<file path="src/rtl/hazard_ctrl_pkg.sv">
// Shared pipeline definitions for the hazard controller: FSM states, register-index width, NOP encoding.
// Also holds the load-use match function so the forwarding unit can reuse the same rule.
package hazard_ctrl_pkg;

  localparam int REG_W = 5;

  typedef logic [REG_W-1:0] reg_t;

  typedef enum logic {
    RUN     = 1'b0,
    MD_BUSY = 1'b1
  } hz_state_e;

  // Encoding the IF/ID flush and ID/EX / EX/MEM bubble consumers load in place of an instruction.
  localparam logic [31:0] NOP_INSTR = 32'h0000_0000;

  function automatic logic load_use_hit(
    input reg_t rs_id,
    input reg_t rt_id,
    input logic uses_rt_id,
    input logic mem_read_ex,
    input reg_t rt_ex
  );
    return mem_read_ex && (rt_ex != '0) &&
           ((rt_ex == rs_id) || (uses_rt_id && (rt_ex == rt_id)));
  endfunction

endpackage

</file>
<file path="src/rtl/hazard_ctrl_if.sv">
// Hazard control bundle between the pipeline datapath (master) and hazard_ctrl (slave).
// Pure wiring: no latency, no backpressure.
interface hazard_ctrl_if;
  import hazard_ctrl_pkg::*;

  reg_t        rs_ID;
  reg_t        rt_ID;
  logic        uses_rt_ID;
  logic        MemRead_EX;
  reg_t        rt_EX;
  logic        branch_taken_EX;
  logic        muldiv_start_EX;

  logic        PC_write;
  logic        IF_ID_write;
  logic        IF_ID_flush;
  logic        ID_EX_write;
  logic        ID_EX_bubble;
  logic        EX_MEM_bubble;
  logic        muldiv_done;
  logic [31:0] perf_stall_cycles;

  modport master (
    output rs_ID, rt_ID, uses_rt_ID, MemRead_EX, rt_EX, branch_taken_EX, muldiv_start_EX,
    input  PC_write, IF_ID_write, IF_ID_flush, ID_EX_write, ID_EX_bubble, EX_MEM_bubble,
           muldiv_done, perf_stall_cycles
  );

  modport slave (
    input  rs_ID, rt_ID, uses_rt_ID, MemRead_EX, rt_EX, branch_taken_EX, muldiv_start_EX,
    output PC_write, IF_ID_write, IF_ID_flush, ID_EX_write, ID_EX_bubble, EX_MEM_bubble,
           muldiv_done, perf_stall_cycles
  );

endinterface

</file>
<file path="src/rtl/hazard_load_use_cmp.sv">
// Combinational load-use detector: flags an ID source matching a non-zero load destination in EX.
// Zero latency, no backpressure.
module hazard_load_use_cmp
  import hazard_ctrl_pkg::*;
(
  input  reg_t rs_id,
  input  reg_t rt_id,
  input  logic uses_rt_id,
  input  logic mem_read_ex,
  input  reg_t rt_ex,
  output logic load_use
);

  assign load_use = load_use_hit(rs_id, rt_id, uses_rt_id, mem_read_ex, rt_ex);

endmodule

</file>
<file path="src/rtl/hazard_ctrl.sv">
// Pipeline hazard controller: load-use stall, taken-branch flush, mult/div freeze of EX, stall-cycle counter.
// Controls are combinational in the hazard cycle; only state, cnt and the perf counter are registered.
module hazard_ctrl
  import hazard_ctrl_pkg::*;
#(
  parameter int MULDIV_CYCLES = 4
) (
  input  logic          clk,
  input  logic          rst,
  hazard_ctrl_if.slave  hz
);

  localparam int               CNT_W    = $clog2(MULDIV_CYCLES) + 1;
  localparam logic [CNT_W-1:0] CNT_LOAD = CNT_W'(MULDIV_CYCLES - 1);
  localparam logic [CNT_W-1:0] CNT_ONE  = CNT_W'(1);

  hz_state_e        state;
  logic [CNT_W-1:0] cnt;
  logic [31:0]      perf_q;

  logic load_use;
  logic freeze;
  logic pc_write;
  logic if_id_write;
  logic if_id_flush;
  logic id_ex_write;
  logic id_ex_bubble;
  logic ex_mem_bubble;
  logic muldiv_done;

  hazard_load_use_cmp u_load_use_cmp (
    .rs_id       (hz.rs_ID),
    .rt_id       (hz.rt_ID),
    .uses_rt_id  (hz.uses_rt_ID),
    .mem_read_ex (hz.MemRead_EX),
    .rt_ex       (hz.rt_EX),
    .load_use    (load_use)
  );

  always_comb begin
    freeze        = 1'b0;
    pc_write      = 1'b1;
    if_id_write   = 1'b1;
    if_id_flush   = 1'b0;
    id_ex_write   = 1'b1;
    id_ex_bubble  = 1'b0;
    ex_mem_bubble = 1'b0;
    muldiv_done   = 1'b0;

    if (!rst) begin
      case (state)
        RUN: begin
          // Priority only matters on a protocol violation; the EX events are exclusive.
          if (hz.muldiv_start_EX) begin
            freeze = 1'b1;
          end else if (hz.branch_taken_EX) begin
            if_id_flush  = 1'b1;
            id_ex_bubble = 1'b1;
          end else if (load_use) begin
            pc_write     = 1'b0;
            if_id_write  = 1'b0;
            id_ex_bubble = 1'b1;
          end
        end
        MD_BUSY: begin
          if (cnt > CNT_ONE) freeze = 1'b1;
          else               muldiv_done = 1'b1;
        end
        default: ;
      endcase
    end

    if (freeze) begin
      pc_write      = 1'b0;
      if_id_write   = 1'b0;
      id_ex_write   = 1'b0;
      ex_mem_bubble = 1'b1;
    end
  end

  always_ff @(posedge clk) begin
    if (rst) begin
      state  <= RUN;
      cnt    <= '0;
      perf_q <= '0;
    end else begin
      if (!pc_write && (perf_q != 32'hFFFF_FFFF)) perf_q <= perf_q + 32'd1;

      case (state)
        RUN: begin
          if (hz.muldiv_start_EX) begin
            cnt   <= CNT_LOAD;
            state <= MD_BUSY;
          end
        end
        MD_BUSY: begin
          // muldiv_start_EX is still high here; only the count decides when to leave.
          if (cnt > CNT_ONE) begin
            cnt <= cnt - CNT_ONE;
          end else begin
            cnt   <= '0;
            state <= RUN;
          end
        end
        default: begin
          cnt   <= '0;
          state <= RUN;
        end
      endcase
    end
  end

  assign hz.PC_write          = pc_write;
  assign hz.IF_ID_write       = if_id_write;
  assign hz.IF_ID_flush       = if_id_flush;
  assign hz.ID_EX_write       = id_ex_write;
  assign hz.ID_EX_bubble      = id_ex_bubble;
  assign hz.EX_MEM_bubble     = ex_mem_bubble;
  assign hz.muldiv_done       = muldiv_done;
  assign hz.perf_stall_cycles = perf_q;

endmodule

</file>
<file path="src/flat_wrapper.sv">
// flat-port wrapper written by rule: the top's interface ports become plain ports
module hazard_ctrl_flat import hazard_ctrl_pkg::*;
#(
  parameter int MULDIV_CYCLES = 4
)
  (clk, rst, hz_rs_ID, hz_rt_ID, hz_uses_rt_ID, hz_MemRead_EX, hz_rt_EX, hz_branch_taken_EX, hz_muldiv_start_EX, hz_PC_write, hz_IF_ID_write, hz_IF_ID_flush, hz_ID_EX_write, hz_ID_EX_bubble, hz_EX_MEM_bubble, hz_muldiv_done, hz_perf_stall_cycles);
  hazard_ctrl_if hz_i ();
  input  logic clk;
  input  logic rst;
  input wire logic [$bits(hz_i.rs_ID)-1:0] hz_rs_ID;
  input wire logic [$bits(hz_i.rt_ID)-1:0] hz_rt_ID;
  input wire logic [$bits(hz_i.uses_rt_ID)-1:0] hz_uses_rt_ID;
  input wire logic [$bits(hz_i.MemRead_EX)-1:0] hz_MemRead_EX;
  input wire logic [$bits(hz_i.rt_EX)-1:0] hz_rt_EX;
  input wire logic [$bits(hz_i.branch_taken_EX)-1:0] hz_branch_taken_EX;
  input wire logic [$bits(hz_i.muldiv_start_EX)-1:0] hz_muldiv_start_EX;
  output wire logic [$bits(hz_i.PC_write)-1:0] hz_PC_write;
  output wire logic [$bits(hz_i.IF_ID_write)-1:0] hz_IF_ID_write;
  output wire logic [$bits(hz_i.IF_ID_flush)-1:0] hz_IF_ID_flush;
  output wire logic [$bits(hz_i.ID_EX_write)-1:0] hz_ID_EX_write;
  output wire logic [$bits(hz_i.ID_EX_bubble)-1:0] hz_ID_EX_bubble;
  output wire logic [$bits(hz_i.EX_MEM_bubble)-1:0] hz_EX_MEM_bubble;
  output wire logic [$bits(hz_i.muldiv_done)-1:0] hz_muldiv_done;
  output wire logic [$bits(hz_i.perf_stall_cycles)-1:0] hz_perf_stall_cycles;
  assign hz_i.rs_ID = hz_rs_ID;
  assign hz_i.rt_ID = hz_rt_ID;
  assign hz_i.uses_rt_ID = hz_uses_rt_ID;
  assign hz_i.MemRead_EX = hz_MemRead_EX;
  assign hz_i.rt_EX = hz_rt_EX;
  assign hz_i.branch_taken_EX = hz_branch_taken_EX;
  assign hz_i.muldiv_start_EX = hz_muldiv_start_EX;
  assign hz_PC_write = hz_i.PC_write;
  assign hz_IF_ID_write = hz_i.IF_ID_write;
  assign hz_IF_ID_flush = hz_i.IF_ID_flush;
  assign hz_ID_EX_write = hz_i.ID_EX_write;
  assign hz_ID_EX_bubble = hz_i.ID_EX_bubble;
  assign hz_EX_MEM_bubble = hz_i.EX_MEM_bubble;
  assign hz_muldiv_done = hz_i.muldiv_done;
  assign hz_perf_stall_cycles = hz_i.perf_stall_cycles;
  hazard_ctrl #(.MULDIV_CYCLES(MULDIV_CYCLES)) u_core (.clk(clk), .rst(rst), .hz(hz_i));
endmodule
</file>
<file path="config.mk">
export PLATFORM = asap7
export DESIGN_NAME = hazard_ctrl_flat
export DESIGN_NICKNAME = d
export VERILOG_FILES = /design/src/rtl/hazard_ctrl_pkg.sv /design/src/rtl/hazard_ctrl_if.sv /design/src/rtl/hazard_load_use_cmp.sv /design/src/rtl/hazard_ctrl.sv /design/src/flat_wrapper.sv
export SDC_FILE = /design/constraint.sdc
export NUM_CORES = 1
export LEC_CHECK = 0
export ABC_CLOCK_PERIOD_IN_PS = 590
export BUFFER_PORTS_ARGS = -buffer_cell BUFx2_ASAP7_75t_R
export CAP_MARGIN = 30
export CELL_PAD_IN_SITES_DETAIL_PLACEMENT = 1
export CELL_PAD_IN_SITES_GLOBAL_PLACEMENT = 2
export CORE_UTILIZATION = 35
export CORNER = WC
export CTS_BUF_LIST = BUFx2_ASAP7_75t_R
export CTS_CLUSTER_DIAMETER = 25
export CTS_CLUSTER_SIZE = 30
export DETAILED_ROUTE_END_ITERATION = 12
export HOLD_SLACK_MARGIN = 12.0
export PLACE_DENSITY_LB_ADDON = 0.1
export SLEW_MARGIN = 20
export SYNTH_ARGS = -nofsm -noshare
export SYNTH_HDL_FRONTEND = slang
export SYNTH_SLANG_ARGS = --single-unit
</file>
<file path="constraint.sdc">
# times in ps, capacitances in fF
create_clock -name clk -period 590 [get_ports clk]
set_clock_uncertainty 15 [all_clocks]
set_input_delay 88.5 -clock clk [delete_from_list [all_inputs] [get_ports clk]]
set_output_delay 88.5 -clock clk [all_outputs]
set_load 2 [all_outputs]
</file>
* Word-level counts from Yosys, hierarchy flattened
Cells that the tools add are included.
Storage, ports and cells: output and inout bits 39, bits of input ports 21, logic and storage cells 45, register bits 36
Operators by class: bitwise logic cells 1, equal/unequal tests 4, add/sub/neg operators 2, reduce and logical (&&, ||, !) cells 7, magnitude comparators 1, muxes and demuxes 27
Operators by type and width (count):
- adder 32 x 1 -> 32 bit, second input constant | 1
- != test 32 bit, second input constant | 1
- two-way mux 1 bit | 23
- == test 5 bit | 2
- two-way mux 3 bit | 2
- one-hot mux 3 bit (2 select lines) | 1
- nonzero test 5 bit | 1
- logical AND 1 bit | 4
- > comparator 3 x 1 -> 1 bit, second input constant | 1
- subtractor 3 x 1 -> 3 bit, second input constant | 1
- != test 2 bit, second input constant | 1
- one-hot mux 1 bit (2 select lines) | 1
- zero test 1 bit | 1
- logical OR 1 bit | 1
- NOT 1 bit | 1

* Logic depth before layout (Yosys ltp)
Gate-level depths: netlist of run 1.
word-level depth 12, depth in mapped cells 10, mapped depth without buffers 6

* By module
From an unflattened synthesis of run 1, not the netlist that was laid out.
Unflattened totals: cell total of the unflattened synthesis 245, area total of the unflattened synthesis 30.020 um^2
Modules (own cells, without submodules):
- hazard_ctrl | times used 1, cells each 229, sequential area each 10.498 um^2, area each 27.658 um^2
- hazard_load_use_cmp | times used 1, cells each 16, sequential area each 0.000 um^2, area each 2.362 um^2

* Worst setup path before layout of run 1
Ideal clock, no wire load.
path kind register to register, start point register u_core.perf_q[10], in the netlist u_core.hz.perf_stall_cycles[10], end point register u_core.perf_q[25], in the netlist u_core.hz.perf_stall_cycles[25], data required time 546.6 ps, period minus slack after synthesis 506.2 ps, cell stages (with the launch flop) 9, buffers on the path 2, setup slack 83.8 ps, setup time 28.4 ps, arrival time 462.8 ps, cells stage by stage DFFHQNx1 OR5x1 NOR2x2 AND4x1 OR3x1 BUFx6f BUFx4f OA21x2 OA21x2
Between the ends: cells in the longest elaborated chain, start to end 2, elaborated cells between the ends (all ways) 3, those cells by class add/sub (1); eq/ne (1); reduce/logical (1)
Ends and longest elaborated chain:
- from (decl) | RTL line hazard_ctrl.sv:19 | logic [31:0] perf_q;
- from (signal assigned) | RTL line hazard_ctrl.sv:87 | if (!pc_write && (perf_q != 32'hFFFF_FFFF)) perf_q <= perf_q + 32'd1;
- parallel branches: the longest is 2 deep, another holds adder 32 x 1 -> 32 bit
Several ways; the timed one is not identified. A chain may end at the register's enable or synchronous reset.

* Final worst setup path of run 1
start point register u_core.state, end point output hz_IF_ID_write
Between the ends: cells in the longest elaborated chain, start to end 4, elaborated cells between the ends (all ways) 6, those cells by class mux (5); bitwise (1)
Ends and longest elaborated chain:
- from (decl) | RTL line hazard_ctrl.sv:17 | hz_state_e state;
- from (signal assigned) | RTL line hazard_ctrl.sv:83 | state <= RUN;
- from (signal assigned) | RTL line hazard_ctrl.sv:93 | state <= MD_BUSY;
- from (signal assigned) | RTL line hazard_ctrl.sv:102 | state <= RUN;
- NOT 1 bit | RTL line hazard_ctrl.sv:51 | case (state)
- one-hot mux 1 bit (2 select lines) | RTL line hazard_ctrl.sv:51
- two-way mux 1 bit
- two-way mux 1 bit * | RTL line hazard_ctrl.sv:73 | if (freeze) begin
- to (decl) | RTL line flat_wrapper.sv:18 | output wire logic [$bits(hz_i.IF_ID_write)-1:0] hz_IF_ID_write;
Every way passes the cells marked *; elsewhere a longest branch is shown, timed or not.

==> impl_metrics.yaml, run 1 <==
synth:
  syn_inst: 258
  avgSynthCellArea_um2: 0.123
  netlist_area_um2: 31.7
  synth_top_area_cell: "DFFHQNx1"
  synth-seq-cells: 36
  synthTopCellsByArea: "DFFHQNx1 (33%), XNOR2x2 (6.6%), INVx1 (5.8%)"
  netlist.area_leader.share: 0.331
  ys_seq_area_frac: 0.331
  synth.distinct_cells: 30
  ys_warn_count: 1
  synth_fp_nets: 279
critical_path:
  startpoint_type: "register"
  crit_end: "hz_IF_ID_write"
  crit_path_max_fanout: 7
  crit_type: "reg -> out"
  critPathLaunch: "u_core.state"
  rr_worst_depth: 7
  r2r-end: "u_core.hz.perf_stall_cycles[28]"
  endpoint_kind: "output port"
  cp_data_arrival_time_ps: 443
  worstPathRequired_ps: 487
  r2r_slack_ps: 52
  r2r_start: "u_core.hz.perf_stall_cycles[2]"
drt:
  wl_m2_um: 286
  via_count: 2352
  ant_nets: 0
  via_per_inst: 6.17
  drc: 0
  drt_iter0_drc: 47
  firstDrtPassIters: 3
  routed-wl-m4_um: 67
  routed_wirelength_um: 663
  avgRoutedWirePerCell_um: 1.74
  wl_m3_um: 287
final_layout:
  area_growth_pct: 17.8
  final_cells: 381
  nFillCells: 592
  stdcell_area_um2: 37.4
  final_core_util: 0.431
  num_antenna_cells: 0
  final_layout_size_suffix_gt1_frac: 0.403
  layout.nets: 334
floorplan:
  io_pins: 60
  die_h_um: 11.5
  core_um2: 86.8
  start_util: 0.366
  die_w_um: 11.5
  die_area_um2: 133
  core.rowCount: 34
clocking:
  clkSinkCount: 36
  htreeDepth: 2
  cts_root_buffer: "BUFx2"
  cts_tree: "done"
  cts.clk_slew.worst_paths_ps: 51
  cts_buffers: 5
  clk_latency_ps: 77
  cts.path.max_buffers: 2
global_route:
  gr-usage-m4: 0.0356
  grt_pass1_vias: 2297
  gr-usage-m3: 0.111
  grt_pass1_wl_um: 1070
  grt_max_degree: 24
  grt_use_total: 0.0606
  grt_overflow: 0
  grt-busiest-layer: "M2"
  grt_use_m2: 0.135
hold_path:
  min_path_type: "in -> reg"
placed_design:
  place_congestion: 0.525
  io_buffers: 59
  placed_area_um2: 36.8
  dp_cells: 373
  place_hpwl_um: 513
power:
  total_leakage_power_nw: 476
  power.density_nw_per_um2: 2600
  ir_drop_uv: 595
timing:
  rsz0062_at_grt: "no"
  slew_violations: 0
  tightest_slew_ps: 131
  fmax_mhz: 1830
  min_period_over_period: 0.926
  slew_headroom: 0.591
  min_period_ps: 547
  setup_tns_ps: 0
  setup_viol: 0
  hold_viol: 0
flow_run:
  maxCapViolCount: 0
run_status:
  status: "finished, final reports clean"
state kept, by name, indices dropped and copies added (netlist names):
name                         count
u_core.state                     1
u_core.cnt                       3
u_core.hz.perf_stall_cycles     32
cell usage in the layout (no fill, tap or decap), drive strengths merged:
master | Yosys | layout
AO21 | 12 | 12
OR3 | 17 | 17
OA21 | 7 | 7
OR4 | 14 | 14
OR2 | 12 | 12
AOI211 | 3 | 3
AOI21 | 8 | 8
NAND3 | 1 | 1
OA211 | 9 | 9
OR5 | 5 | 5
INV | 42 | 44
AND5 | 2 | 2
AO31 | 2 | 2
NOR2 | 10 | 10
AND3 | 14 | 14
OAI21 | 14 | 14
AND4 | 4 | 4
DFFHQN | 36 | 36
AND2 | 4 | 4
BUF | 21 | 74
NAND2 | 4 | 4
NOR3 | 4 | 4
XNOR2 | 13 | 13
power breakdown:
| group | total, mW | switching [mW] | internal [mW] |
|---|---|---|---|
| combinational | 0.0134 | 0.00652 | 0.00646 |
| sequential | 0.0578 | 0.000666 | 0.0571 |
| clock | 0.0261 | 0.0185 | 0.00753 |
worst min path at each step:
stage | cells past startpoint | endpoint | slack [ps] | start
CTS | 3 | u_core.cnt[1] | 34 | rst
floorplan | 1 | u_core.hz.perf_stall_cycles[29] | 64 | u_core.hz.perf_stall_cycles[29]
finish | 3 | u_core.cnt[1] | 36 | rst
detailed placement | 1 | u_core.hz.perf_stall_cycles[29] | 68 | u_core.hz.perf_stall_cycles[29]
global route | 3 | u_core.cnt[1] | 29 | rst
global placement | 1 | u_core.hz.perf_stall_cycles[29] | 69 | u_core.hz.perf_stall_cycles[29]
stage by stage:
step	power, mW	hold WS, ps	worst slack [ps]
floorplan	0.0704	64.5	83.8
global placement	0.0737	68.7	59.2
detailed placement	0.0737	68.5	50.8
CTS	0.0982	33.7	37.7
global route	0.100	29.0	13.5
finish	0.0973	36.0	43.4
synth_stat cells:
master,count
NOR3x2,1
BUFx6f,2
OR3x1,17
BUFx4f,1
OR4x2,1
INVx1,42
NAND2x1,4
BUFx12f,1
DFFHQNx1,36
AO31x2,2
NOR2x2,1
OR5x1,5
AOI21x1,8
AND3x1,14
OR4x1,13
XNOR2x2,13
OA211x2,9
NAND3x1,1
AND5x1,2
BUFx2,15
OAI21x1,14
NOR3x1,3
OR2x2,12
AND2x2,4
OA21x2,7
AND4x1,4
NOR2x1,9
AOI211x1,3
AO21x1,12
BUFx3,2
routing by layer:
layer / vias to the layer above / part of all wire
M5: 0 / 0.032
M4: 29 / 0.10
M2: 1236 / 0.43
M7: - / 0
M1: 980 / -
M6: 0 / 0
M3: 107 / 0.43
final cells by class:
class,count,area [µm²],area share
clock inverter,2,0.117,0.00312
clock buffer,5,0.365,0.00975
multi-input combinational,159,17.5,0.467
timing repair buffer,69,5.12,0.137
inverter,42,1.84,0.0492
sequential,36,10.5,0.281
tap,68,1.98,0.0531
kinds of logic after synthesis:
kind of cell           after synthesis  synth area share
AND/OR/NAND/NOR                     91             0.284
buffers and inverters               63             0.119
AO/OA/AOI/OAI                       55             0.201
flip-flops                          36             0.331
XOR/XNOR                            13            0.0657
worst max-delay path, stage by stage (launching register included):
cell	delay, ps
DFFHQNx1	117
NAND2x1	46
AOI21x1	46
AOI211x1	63
OR2x2	57
BUFx2	35
what timing repair did:
action / in CTS / in global routing
setup buffers: 0 / 0
endpoints found under the hold margin: 1 / 0
hold buffers: 1 / 0
resized for setup: 0 / 0
Note: power is estimated with default switching activity, not from simulation.
==> run 2: changes to the inputs <==
- CORE_UTILIZATION: 35 -> 34
- CTS_BUF_LIST: BUFx2_ASAP7_75t_R -> unset
==> run 2 against run 1 <==
Net effect:
- clock power grew 18%
- die area grew 2.4%
- largest cell class unchanged
- critical endpoint unchanged
- combinational power is essentially flat
- cell count grew 0.79%
- register-to-register slack lost 2 ps
- setup slack lost 15 ps
==> impl_metrics.yaml, run 2 (synthesis gave the netlist of run 1 again) <==
run_status:
  status: "finished, final reports clean"
final_layout:
  final_core_util: 0.413
  num_antenna_cells: 0
  layout.nets: 334
  largest_register_ffs: 32
  final_common_cell: "BUFx2"
  mostFrequentLayoutCells: "BUFx2 (73), INVx1 (42), DFFHQNx1 (36)"
  final_layout_size_suffix_gt1_frac: 0.404
  area_growth_pct: 18.3
floorplan:
  core_um2: 90.8
  start_util: 0.349
  core.rowCount: 35
  die_w_um: 11.7
  die_h_um: 11.7
  io_pins: 60
  die_area_um2: 136
timing:
  tightest_slew_ps: 123
  fmax_mhz: 1780
  setup_viol: 0
  rsz0062_at_grt: "no"
  setup_slack_ps: 28.4
  slew_headroom: 0.616
  setup_tns_ps: 0
  hold_viol: 0
  min_period_over_period: 0.952
  min_period_ps: 562
  slew_violations: 0
clocking:
  hold_buffers: 0
  cts_root_buffer: "BUFx2"
  htreeDepth: 2
  cts.clk_slew.worst_paths_ps: 54
  clkSinkCount: 36
  cts.path.max_buffers: 2
  cts_setup_buffers: 0
  cts_buffers: 5
  clk_latency_ps: 78
  cts_tree: "done"
  cts_resized: 0
power:
  power.density_nw_per_um2: 2720
  ir_drop_uv: 778
  total_power_mw: 0.102
  total_leakage_power_nw: 477
placed_design:
  place_hpwl_um: 543
  dp_slack_ps: 54.6
  place_congestion: 0.532
  io_buffers: 59
critical_path:
  worstPathRequired_ps: 487
  cpMaxStageDelayCell: "DFFHQNx1"
  crit_path_max_fanout: 7
  cp_data_arrival_time_ps: 458
  rr_worst_depth: 7
  startpoint_type: "register"
  slowest_delay_ps: 119
  endpoint_kind: "output port"
  path_common_cell: "BUFx2"
  crit_type: "reg -> out"
  worstPathCellList: "AO21x1, AOI21x1, AOI211x1, BUFx2, OR2x2, BUFx2"
drt:
  drc: 0
  avgRoutedWirePerCell_um: 1.79
  ant_nets: 0
  firstDrtPassIters: 2
  via_count: 2342
  drt_iter0_drc: 59
  via_per_inst: 6.10
  routed_wirelength_um: 687
global_route:
  grt_overflow: 0
  grt_use_total: 0.0633
  grt_max_degree: 24
  grt_pass1_wl_um: 1110
  grt_pass1_vias: 2359
hold_path:
  hold_depth: 2
  min_path_type: "in -> reg"
flow_run:
  maxCapViolCount: 0
## run 2: cell types whose count changed in the layout (fill, tap and decap cells not counted), sizes merged
cell and delta:
BUF +3, INV -2
## run 2: routing by layer
| metal | vias to the layer above | wire length, µm | track usage |
|---|---|---|---|
| M2 | 1233 | 293 | 0.140 |
| M4 | 25 | 67 | 0.0355 |
| M5 | 0 | 19 | 0.0162 |
| M3 | 103 | 306 | 0.118 |
| M7 | - | 0 | 0 |
| M6 | 0 | 0 | 0 |
| M1 | 981 | - | - |
## run 2: layout make-up
cell class	instances	area, µm²
Timing Repair Buffer	69	5.07
Clock buffer	8	0.627
Sequential cell	36	10.5
Inverter	42	1.84
Multi-Input combinational cell	159	17.5
Tap cell	70	2.04
Fill cell	618	53.3
## run 2: critical path, delay by kind of cell (launching register included)
kind,cells,cell delay (ps)
and+or+nand+nor,1,44
buffers and inverters,2,83
AOI/OAI and AO/OA,3,132
DFF,1,119
## run 2: stage by stage
step / instance area (µm²) / hold WS (ps) / std cells
global route: 37.5 / 29.8 / 384
floorplan: 31.7 / 64.5 / 258
detailed placement: 36.9 / 68.8 / 376
global placement: 36.9 / 68.4 / 376
finish: 37.5 / 33.8 / 384
CTS: 37.5 / 32.7 / 384
## run 2: worst paths after layout
path	to	from	slack [ps]
min reg2reg	u_core.hz.perf_stall_cycles[31]	u_core.hz.perf_stall_cycles[31]	67
max	hz_IF_ID_write	u_core.state	28
max reg2reg	u_core.hz.perf_stall_cycles[28]	u_core.hz.perf_stall_cycles[0]	50
min	u_core.hz.perf_stall_cycles[31]	rst	34
## run 2: report_power, final
group / switching [mW] / internal, mW / total (mW)
Combinational: 0.00655 / 0.00648 / 0.0134
Sequential: 0.000672 / 0.0571 / 0.0578
Clock: 0.0191 / 0.0117 / 0.0308
==> run 3: changes to the inputs <==
- ABC_CLOCK_PERIOD_IN_PS: 590 -> 700
- CORE_UTILIZATION: 34 -> 36
- clock period: 590 -> 700 ps (I/O delays scaled with it)
==> run 3 against run 2 <==
Net effect:
- global-route usage increased by 0.22 points
- count of clock-buffer cells in the layout fell by 1
- wire length decreased by 4.7%
- cell count is 2.3% lower
- largest cell class unchanged
- die area fell by 4.6%
- critical endpoint is now u_core.hz.perf_stall_cycles[7]
- clock power fell by 12%
- non-clock buffer count shrank 6
- sequential power shrank 16%
- total power fell by 15%
- cell area is 1.2% lower
- critical path depth is 1 higher
==> impl_metrics.yaml, run 3 (synthesis gave the netlist of run 1 again) <==
clocking:
  htreeDepth: 2
  cts_setup_buffers: 0
  hold_buffers: 0
  clkSinkCount: 36
  clk_latency_ps: 78
  cts_tree: "done"
  cts_root_buffer: "BUFx2"
  cts_buffers: 5
  cts.path.max_buffers: 2
  cts_resized: 0
  cts.clk_slew.worst_paths_ps: 53
final_layout:
  final_common_cell: "BUFx2"
  multi_input_area_um2: 17.5
  seq_area_um2: 10.5
  nFillCells: 573
  final_layout_size_suffix_gt1_frac: 0.391
  area_growth_pct: 16.8
  stdcell_area_um2: 37.1
  final_cells: 375
  mostFrequentLayoutCells: "BUFx2 (67), INVx1 (42), DFFHQNx1 (36)"
  layout.nets: 328
  num_antenna_cells: 0
  largest_register_ffs: 32
  final_core_util: 0.432
critical_path:
  cp_data_arrival_time_ps: 622
  path_common_cell: "OR3x1"
  path_buf_inv: 1
  cpMaxStageDelayCell: "DFFHQNx1"
  crit_type: "reg -> reg"
  worstPathRequired_ps: 741
  endpoint_kind: "register"
  slowest_delay_ps: 118
  crit_path_max_fanout: 20
  startpoint_type: "register"
  worstPathCellList: "OR5x1, NOR2x2, AND4x1, OR3x1, BUFx5, OR3x1, AND3x1"
  critPathTopFamily: "simple AND/OR/NAND/NOR gates"
global_route:
  grt_max_degree: 24
  grt_pass1_wl_um: 1070
  grt_use_total: 0.0654
  grt_pass1_vias: 2307
  grt_overflow: 0
drt:
  ant_nets: 0
  firstDrtPassIters: 2
  routed_wirelength_um: 655
  via_per_inst: 6.12
  drc: 0
  avgRoutedWirePerCell_um: 1.75
  via_count: 2294
  drt_iter0_drc: 22
floorplan:
  die_h_um: 11.4
  core_um2: 85.8
  die_area_um2: 130
  io_pins: 60
  start_util: 0.370
  core.rowCount: 34
  die_w_um: 11.4
power:
  total_power_mw: 0.0869
  ir_drop_uv: 844
  total_leakage_power_nw: 470
  power.density_nw_per_um2: 2340
flow_run:
  maxCapViolCount: 0
timing:
  min_period_ps: 581
  min_period_over_period: 0.830
  slew_violations: 0
  setup_tns_ps: 0
  fmax_mhz: 1720
  slew_headroom: 0.432
  hold_viol: 0
  setup_viol: 0
  tightest_slew_ps: 182
  rsz0062_at_grt: "no"
placed_design:
  io_buffers: 59
  dp_cells: 368
  place_congestion: 0.523
  place_hpwl_um: 512
  placed_area_um2: 36.4
run_status:
  status: "finished, final reports clean"
hold_path:
  min_path_type: "in -> reg"
-- run 3: cell count changes in the layout (fill, tap and decap cells not counted) --
| cell | previous run | this run |
|---|---|---|
| BUFx5 | 0 | 1 |
| BUFx2 | 73 | 67 |
| BUFx3 | 3 | 1 |
| BUFx4f | 1 | 0 |
| BUFx10 | 0 | 1 |
-- run 3: per-layer routing --
layer / routed length (µm) / track usage
M2: 271 / 0.139
M3: 293 / 0.123
M6: 0 / 0
M7: 0 / 0
M5: 25 / 0.0195
M4: 64 / 0.0396
-- run 3: final cells by class --
| class | count | area share |
|---|---|---|
| clock buffers | 7 | 0.0173 |
| inverters | 42 | 0.0496 |
| multi-input cells | 159 | 0.471 |
| flip-flops and latches | 36 | 0.283 |
| well taps | 68 | 0.0535 |
| repair buffers | 63 | 0.125 |
-- run 3: through the flow --
stage	setup WS (ps)	hold WS [ps]
after floorplan	194	64.5
after global placement	113	69.5
after detailed placement	109	69.2
after CTS	120	31.5
after global routing	93.8	29.4
final	119	35.7
-- run 3: worst paths after layout --
kind / start / to / slack (ps) / cells after the start
worst max-delay path: u_core.hz.perf_stall_cycles[10] / u_core.hz.perf_stall_cycles[7] / 119 / 7
worst min-delay path: rst / u_core.hz.perf_stall_cycles[6] / 36 / 2
worst max register to register: u_core.hz.perf_stall_cycles[10] / u_core.hz.perf_stall_cycles[7] / 119 / 7
worst min register to register: u_core.hz.perf_stall_cycles[31] / u_core.hz.perf_stall_cycles[31] / 69 / 1
-- run 3: power by group --
group          switching (mW)  total (mW)  internal [mW]
Combinational         0.00546      0.0111        0.00532
Sequential           0.000573      0.0488         0.0481
Clock                  0.0155      0.0270         0.0115
